**src/rtl/operand_loader_pkg.sv**
```systemverilog
// Shared constants and FSM encoding for the operand-entry stage and the adder top.
package operand_loader_pkg;

    localparam int OPERAND_WIDTH           = 4;
    localparam int DEFAULT_DEBOUNCE_CYCLES = 500000;

    // Encoding is fixed because it is driven straight onto the LEDs; 2'b11 is unreachable.
    typedef enum logic [1:0] {
        ST_WAIT_A = 2'b00,
        ST_WAIT_B = 2'b01,
        ST_DONE   = 2'b10
    } state_t;

endpackage

```
**src/rtl/operand_loader_if.sv**
```systemverilog
// Operand bus from the loader to the adder: registered operands, valid flag, FSM state for the LEDs.
interface operand_loader_if #(
    parameter int WIDTH = 4
);
    logic [WIDTH-1:0] A;
    logic [WIDTH-1:0] B;
    logic             valid;
    logic [1:0]       state_led;

    modport master (output A, output B, output valid, output state_led);
    modport slave  (input  A, input  B, input  valid, input  state_led);
endinterface

```
**src/rtl/operand_loader_key_debounce.sv**
```systemverilog
// Purpose: 2-flop sync, stability-counter debounce and press detector for one active-low key.
// Latency: press_pulse 2 + DEBOUNCE_CYCLES + 1 cycles after a clean raw falling edge.
// Backpressure: none; the one-cycle pulse is never held or retried.
module key_debounce
    import operand_loader_pkg::*;
#(
    parameter int DEBOUNCE_CYCLES = DEFAULT_DEBOUNCE_CYCLES
) (
    input  logic CLOCK_50,
    input  logic rst_n,
    input  logic key_raw_n,
    output logic press_pulse
);

    localparam int             CNT_W    = (DEBOUNCE_CYCLES > 1) ? $clog2(DEBOUNCE_CYCLES) : 1;
    localparam logic [CNT_W-1:0] CNT_LAST = CNT_W'(DEBOUNCE_CYCLES - 1);

    logic             sync_meta;
    logic             sync_key;
    logic             level;
    logic             level_d;
    logic [CNT_W-1:0] cnt;

    always_ff @(posedge CLOCK_50 or negedge rst_n) begin
        if (!rst_n) begin
            sync_meta   <= 1'b1;
            sync_key    <= 1'b1;
            level       <= 1'b1;
            level_d     <= 1'b1;
            cnt         <= '0;
            press_pulse <= 1'b0;
        end else begin
            sync_meta   <= key_raw_n;
            sync_key    <= sync_meta;
            level_d     <= level;
            press_pulse <= level_d & ~level;
            // The counter only runs while a candidate new level is pending; any
            // return to the accepted level throws the partial count away.
            if (sync_key == level) begin
                cnt <= '0;
            end else if (cnt == CNT_LAST) begin
                level <= sync_key;
                cnt   <= '0;
            end else begin
                cnt <= cnt + 1'b1;
            end
        end
    end

endmodule

```
**src/rtl/operand_loader.sv**
```systemverilog
// Purpose: load operands A then B from the slide switches on debounced key presses; clear key zeroes both.
// Latency: A/B/valid update one cycle after the internal press pulse; all outputs registered.
// Backpressure: none; the adder consumes the operand bus combinationally every cycle.
module operand_loader
    import operand_loader_pkg::*;
#(
    parameter int WIDTH           = OPERAND_WIDTH,
    parameter int DEBOUNCE_CYCLES = DEFAULT_DEBOUNCE_CYCLES
) (
    input  logic             CLOCK_50,
    input  logic             rst_n,
    input  logic [WIDTH-1:0] sw_in,
    input  logic             key_load_n,
    input  logic             key_clear_n,
    operand_loader_if.master opnd
);

    logic [WIDTH-1:0] sw_meta;
    logic [WIDTH-1:0] sw_sync;
    logic             load_pulse;
    logic             clear_pulse;

    state_t           state;
    state_t           state_nxt;
    logic [WIDTH-1:0] a_q;
    logic [WIDTH-1:0] a_nxt;
    logic [WIDTH-1:0] b_q;
    logic [WIDTH-1:0] b_nxt;
    logic             valid_q;
    logic             valid_nxt;

    key_debounce #(.DEBOUNCE_CYCLES(DEBOUNCE_CYCLES)) u_load (
        .CLOCK_50    (CLOCK_50),
        .rst_n       (rst_n),
        .key_raw_n   (key_load_n),
        .press_pulse (load_pulse)
    );

    key_debounce #(.DEBOUNCE_CYCLES(DEBOUNCE_CYCLES)) u_clear (
        .CLOCK_50    (CLOCK_50),
        .rst_n       (rst_n),
        .key_raw_n   (key_clear_n),
        .press_pulse (clear_pulse)
    );

    always_ff @(posedge CLOCK_50 or negedge rst_n) begin
        if (!rst_n) begin
            sw_meta <= '1;
            sw_sync <= '1;
        end else begin
            sw_meta <= sw_in;
            sw_sync <= sw_meta;
        end
    end

    always_ff @(posedge CLOCK_50 or negedge rst_n) begin
        if (!rst_n) begin
            state   <= ST_WAIT_A;
            a_q     <= '0;
            b_q     <= '0;
            valid_q <= 1'b0;
        end else begin
            state   <= state_nxt;
            a_q     <= a_nxt;
            b_q     <= b_nxt;
            valid_q <= valid_nxt;
        end
    end

    always_comb begin
        state_nxt = state;
        a_nxt     = a_q;
        b_nxt     = b_q;
        valid_nxt = valid_q;
        if (clear_pulse) begin
            state_nxt = ST_WAIT_A;
            a_nxt     = '0;
            b_nxt     = '0;
            valid_nxt = 1'b0;
        end else begin
            case (state)
                ST_WAIT_A: begin
                    if (load_pulse) begin
                        a_nxt     = sw_sync;
                        state_nxt = ST_WAIT_B;
                    end
                end
                ST_WAIT_B: begin
                    if (load_pulse) begin
                        b_nxt     = sw_sync;
                        valid_nxt = 1'b1;
                        state_nxt = ST_DONE;
                    end
                end
                ST_DONE: begin
                    // A load here starts a fresh sum, so B is dropped with valid.
                    if (load_pulse) begin
                        a_nxt     = sw_sync;
                        b_nxt     = '0;
                        valid_nxt = 1'b0;
                        state_nxt = ST_WAIT_B;
                    end
                end
                default: begin
                    state_nxt = ST_WAIT_A;
                    valid_nxt = 1'b0;
                end
            endcase
        end
    end

    assign opnd.A         = a_q;
    assign opnd.B         = b_q;
    assign opnd.valid     = valid_q;
    assign opnd.state_led = state;

endmodule

```
**src/flat_wrapper.sv**
```systemverilog
// flat-port wrapper written by rule: the top's interface ports become plain ports
module operand_loader_flat import operand_loader_pkg::*;
#(
    parameter int WIDTH           = OPERAND_WIDTH,
    parameter int DEBOUNCE_CYCLES = DEFAULT_DEBOUNCE_CYCLES
)
  (CLOCK_50, rst_n, sw_in, key_load_n, key_clear_n, opnd_A, opnd_B, opnd_valid, opnd_state_led);
  operand_loader_if #(.WIDTH(WIDTH)) opnd_i ();
  input  logic CLOCK_50;
  input  logic rst_n;
  input  logic [WIDTH-1:0] sw_in;
  input  logic key_load_n;
  input  logic key_clear_n;
  output wire logic [$bits(opnd_i.A)-1:0] opnd_A;
  output wire logic [$bits(opnd_i.B)-1:0] opnd_B;
  output wire logic [$bits(opnd_i.valid)-1:0] opnd_valid;
  output wire logic [$bits(opnd_i.state_led)-1:0] opnd_state_led;
  assign opnd_A = opnd_i.A;
  assign opnd_B = opnd_i.B;
  assign opnd_valid = opnd_i.valid;
  assign opnd_state_led = opnd_i.state_led;
  operand_loader #(.WIDTH(WIDTH), .DEBOUNCE_CYCLES(DEBOUNCE_CYCLES)) u_core (.CLOCK_50(CLOCK_50), .rst_n(rst_n), .sw_in(sw_in), .key_load_n(key_load_n), .key_clear_n(key_clear_n), .opnd(opnd_i));
endmodule
```
**config.mk**
```make
export PLATFORM = asap7
export DESIGN_NAME = operand_loader_flat
export DESIGN_NICKNAME = d
export VERILOG_FILES = /design/src/rtl/operand_loader_pkg.sv /design/src/rtl/operand_loader_if.sv /design/src/rtl/operand_loader_key_debounce.sv /design/src/rtl/operand_loader.sv /design/src/flat_wrapper.sv
export SDC_FILE = /design/constraint.sdc
export NUM_CORES = 1
export LEC_CHECK = 0
export ABC_AREA = 1
export BUFFER_PORTS_ARGS = -buffer_cell BUFx3_ASAP7_75t_R
export CAP_MARGIN = 25
export CORE_UTILIZATION = 30
export CORNER = TC
export DETAILED_ROUTE_END_ITERATION = 10
export PLACE_DENSITY = 0.58
export SLEW_MARGIN = 20
export SYNTH_ARGS = -nofsm -noshare
export SYNTH_HDL_FRONTEND = slang
export SYNTH_SLANG_ARGS = --single-unit
```
**constraint.sdc**
```tcl
# times in ps, capacitances in fF
create_clock -name CLOCK_50 -period 320 [get_ports CLOCK_50]
set_input_delay 16 -clock CLOCK_50 [delete_from_list [all_inputs] [get_ports CLOCK_50]]
set_output_delay 16 -clock CLOCK_50 [all_outputs]
set_load 5 [all_outputs]
```
# Word-level counts from Yosys, hierarchy flattened
# Cells that the tools add are included.
classes:
  add_sub_neg: 2
  n_eq_ne: 10
  mux: 18
  bitwise_logic: 6
  n_reduce_logical: 11
ops:
  columns: ["op", "count"]
  rows:
  - ["two-way mux 19 bit", 4]
  - ["adder 19 x 1 -> 19 bit, second input constant", 2]
  - ["== test 19 bit, second input constant", 2]
  - ["two-way mux 4 bit", 5]
  - ["case mux 4 bit (2 select lines)", 1]
  - ["AND reduction 2 bit", 4]
  - ["two-way mux 2 bit", 3]
  - ["!= test 3 bit, second input constant", 2]
  - ["AND reduction 3 bit", 2]
  - ["NOT 1 bit", 4]
  - ["case mux 2 bit (2 select lines)", 1]
  - ["nonzero test 2 bit", 2]
  - ["two-way mux 1 bit", 3]
  - ["!= test 3 x 1 -> 1 bit, second input constant", 1]
  - ["case mux 1 bit (3 select lines)", 1]
  - ["nonzero test 3 bit", 1]
  - ["bitwise AND 1 bit", 2]
  - ["== test 1 bit", 2]
  - ["== test 2 x 1 -> 1 bit, second input constant", 1]
  - ["== test 2 bit, second input constant", 1]
  - ["logical NOT 2 bit", 1]
  - ["!= test 2 bit, second input constant", 1]
  - ["OR reduction 2 bit", 1]
totals:
  ff_bits: 67
  out_inout_bits: 11
  elab_cells: 65

# Depth between registers and ports, before layout
logic_depth:
  ltp_word: 4
  ltp_mapped: 7

# By module
# A second synthesis with hierarchy kept.
hier_totals:
  cells_unflattened: 370
  hier_area_um2: 53.596
by_module_without_submodules:
  columns: ["module", "instances", "cells_each", "area_per_inst_um2", "seq_area_each_um2"]
  rows:
  - ["key_debounce", 2, 146, 20.266, 9.098]
  - ["operand_loader", 1, 78, 13.064, 7.203]

# Worst setup path after synthesis
# Ideal clock, no wire load.
synth_timing:
  kind: "reg-to-reg"
  from: "register u_core.u_clear.cnt[0]"
  to: "register u_core.u_clear.cnt[15]"
  t_arrival_ps: 203.7
  t_required_ps: 291.4
  path_slack_ps: 87.6
  path_stages_with_launch: 7
  path_buffers: 0
  path_cell_list: "DFFASRHQNx1 > NOR2x2 > NAND2x2 > NOR2x2 > NAND2x2 > NOR2x2 > NOR3x1"
synth_via:
  elab_chain_cells: 3
synth_lines:
  columns: ["item", "line", "text"]
  rows:
  - ["start, declared", "operand_loader_key_debounce.sv:22", "logic [CNT_W-1:0] cnt;"]
  - ["start signal, assigned", "operand_loader_key_debounce.sv:45", "cnt <= cnt + 1'b1;"]
  - ["adder 19 x 1 -> 19 bit or == test 19 bit (tied branches)", "operand_loader_key_debounce.sv:45, operand_loader_key_debounce.sv:41", null]
  - ["two-way mux 19 bit *", "operand_loader_key_debounce.sv:41", "end else if (cnt == CNT_LAST) begin"]
  - ["two-way mux 19 bit *", "operand_loader_key_debounce.sv:39", "if (sync_key == level) begin"]
# Every way passes the cells marked *; elsewhere a longest branch is shown, timed or not.
# A chain may end at the register's enable or synchronous reset.

# Final worst setup path
layout_timing:
  from: "register u_core.u_clear.cnt[0]"
  to: "register u_core.u_clear.cnt[14]"
# The elaborated chain is that of the path after synthesis.

==> summary.txt <==
Drt
  • Vias: 3286
  • Iter 0 DRT Violations: 42
  • M2 wire length: 343 µm
  • DRC: 0
  • M4 wire length: 53 µm
  • DR pass1 iterations: 2
  • Wire length on M3: 428 µm
  • Final ANT Viol Nets: 0
  • Drt via density: 5.80
  • Final WL: 853 µm
  • Drt wl/cell: 1.50 µm

Floorplan
  • Die height: 15.0 µm
  • Die W: 15.0 µm
  • Total die area: 226 µm²
  • Starting density of the core: 31.0%
  • Core area: 164 µm²
  • # rows: 47
  • IO Pins: 19

Clock tree
  • Post-cts hold buffer count: 26
  • Worst-Skew Late Latency: 62 ps
  • Post-CTS setup buffers: 0
  • Clock Sinks: 67
  • Clock buffer depth: 2
  • CTS H-tree lvls: 3
  • Post-CTS Resized: 0
  • Root buf cell: BUFx4
  • CTS tree: built
  • Clock-pin slew on the worst setup and hold paths: 21 ps
  • CTS buffer count: 9

Finish
  • Fin area: 61.5 µm²
  • Nets: 478
  • N_diodes: 0
  • Area Growth Syn to Fin: 20.8%
  • Non-Filler Instances: 567
  • Share of cells above drive strength 1: 20.3%

Place
  • HPWL Detailed: 602 µm
  • Dpl ws: 73.2 ps
  • GPL Wtd Cong: 0.525
  • Inst Count DP: 525
  • I/O Buffers: 18
  • Dpl cell area: 58.0 µm²

Synth
  • Synthesized flop and latch total: 67
  • Top post-synthesis cells by area: DFFASRHQNx1 (50%), NOR2x1 (8.8%), NAND2x1 (5.8%), INVx1 (5.3%), AND3x1 (3.8%)
  • Synth cell types: 25
  • Post-synth ARST share: 100%
  • Post-synth top cells: DFFASRHQNx1 (67), INVx1 (62), NOR2x1 (51), NAND2x1 (34), AND3x1 (22)
  • Mapped Area: 50.9 µm²
  • Count leader, synth: DFFASRHQNx1
  • Post-Syn Instances: 348
  • Share of Yosys cell area claimed by the top area cell type: 49.9%
  • Syn_area_per_cell: 0.146 µm²
  • Synth warn: 1
  • Largest area contributor in the netlist: DFFASRHQNx1
  • Top FF cell, synth: DFFASRHQNx1
  • Sequential fraction of the synthesis area: 49.9%

STA
  • Minimum clock period: 245 ps
  • RSZ-0062 raised after global routing: false
  • Fin. Hold Viols: 0
  • Fmax: 4080 MHz
  • Post-route clock skew: 3.35 ps
  • Fin worst setup slack: 74.6 ps
  • Max-slew headroom: 52.3%
  • Slew Viols, Final: 0
  • Setup TNS: 0 ps
  • Fin crit share: 76.7%
  • Setup violations, final: 0
  • Tightest Pin Transition: 152 ps

Setup path
  • CP endpoint kind: flip-flop
  • WP data arrival: 302 ps
  • Reg2Reg Capture Point: u_core.u_clear.cnt[14]
  • Reg2reg start: u_core.u_clear.cnt[0]
  • CP startpoint kind: flip-flop
  • Worst path required time: 377 ps
  • R2r worst-path depth: 7
  • WS Path Type: reg -> reg
  • Worst Setup SP: u_core.u_clear.cnt[0]
  • Worst reg-to-reg setup slack: 75 ps
  • Crit path max fanout: 7

GRT
  • Global-route wire length before repair: 1430 µm
  • Largest net degree at the start of global routing: 33
  • Congestion Overflow GR: 0
  • Gr usage total: 4.93%
  • Vias in the first global route: 3113

Hold path
  • Worst min-delay path class: in -> async

Power
  • Lkg Pwr: 38.8 nW
  • Worst-case vdd ir drop: 1.89 mV
  • Power Density: 5620 nW/µm²

Run
  • Max Cap Viol: 0

Status
  • Outcome: complete, no violations
-- power breakdown --
group / internal, W / total (W) / switching (W) / leakage, nW
logic: 0.0000101 / 0.0000296 / 0.0000194 / 27.1
registers: 0.000150 / 0.000154 / 0.00000312 / 9.96
clock network: 0.0000768 / 0.000163 / 0.0000861 / 1.77
total: 0.000237 / 0.000346 / 0.000109 / 38.8
-- routing by layer --
layer  GRT usage, %  vias to the layer above  share of wire, %
M7                0                        -                 0
M6                0                        0                 0
M5             2.10                        0               3.2
M4             1.32                       27               6.2
M3             9.76                      116                50
M2             11.0                     1884                40
M1                -                     1259                 -
-- layout make-up --
cell class,instances,area (µm²)
Fill cell,794,103
Sequential cell,67,25.4
Multi-Input combinational cell,212,22.3
Timing Repair Buffer,47,3.70
Inverter,66,2.97
Tie cell,67,2.93
Tap cell,94,2.74
Clock buffer,12,1.34
Clock inverter,2,0.146
-- registers in the layout (all words and copies together), names as in the netlist --
signal and count:
u_core.u_clear.level 1, u_core.u_clear.press_pulse 1, u_core.u_load.level_d 1, u_core.opnd.B 4
u_core.sw_meta 4, u_core.opnd.A 4, u_core.opnd.valid 1, u_core.opnd.state_led 2
u_core.u_clear.sync_key 1, u_core.u_clear.sync_meta 1, u_core.u_load.cnt 19, u_core.u_load.press_pulse 1
u_core.u_load.sync_key 1, u_core.u_clear.level_d 1, u_core.u_load.sync_meta 1, u_core.sw_sync 4
u_core.u_load.level 1, u_core.u_clear.cnt 19
-- worst max-delay path, stage by stage (launching register included) --
cell and delay, ps:
DFFASRHQNx1 74, NOR2x2 26, NAND2x2 26, NOR2x2 25, NAND2x2 35, INVx4 18, AOI21x1 20, NOR2x2 13
-- worst max-delay path by stage --
| stage | endpoint | cells past startpoint |
|---|---|---|
| final | u_core.u_clear.cnt[14] | 7 |
| after global routing | u_core.u_clear.cnt[14] | 7 |
| after CTS | u_core.u_clear.cnt[14] | 7 |
| after detailed placement | u_core.u_clear.cnt[13] | 6 |
| after global placement | u_core.u_clear.cnt[15] | 6 |
| after floorplan | u_core.u_clear.cnt[15] | 6 |
-- per-stage QoR --
stage | hold slack (ps) | util (%) | total power (W)
2_1_floorplan | -10.7 | - | 0.000172
3_3_place_gp | 20.1 | 35.3 | 0.000181
3_5_place_dp | 20.1 | 35.3 | 0.000182
4_1_cts | 0.0353 | 37.3 | 0.000349
5_1_grt | 7.62 | 37.4 | 0.000359
6_report | 9.46 | 37.4 | 0.000346
-- cell families after synthesis --
group / Yosys count / share of synthesized area [%]
other: 1 / 0.0859
AND/OR/NAND/NOR: 153 / 31.2
XOR/XNOR: 3 / 0.945
AO/OA/AOI/OAI: 56 / 11.7
flip-flops: 67 / 49.9
buffers and inverters: 68 / 6.24
-- layout by cell type, fill, tap and decap left out --
cell type    instances
NOR2x1              51
NOR3x2               1
AND3x1              22
DFFASRHQNx1         67
BUFx3               19
AO21x1              21
AO22x1               6
NAND2x1             34
XOR2x2               3
INVx3                2
NOR3x1               9
INVx4                1
AND2x4               1
BUFx2               29
BUFx4                9
AOI21x1             16
OAI21x1              9
TIEHIx1             67
INVx2                3
NOR2x2               7
NAND2x2              5
AND2x2               9
OR3x1                4
NAND3x1              9
OA21x2               4
NAND3x2              1
INVx1               62
BUFx8                2
No activity file was read; power rests on OpenSTA's default activity.
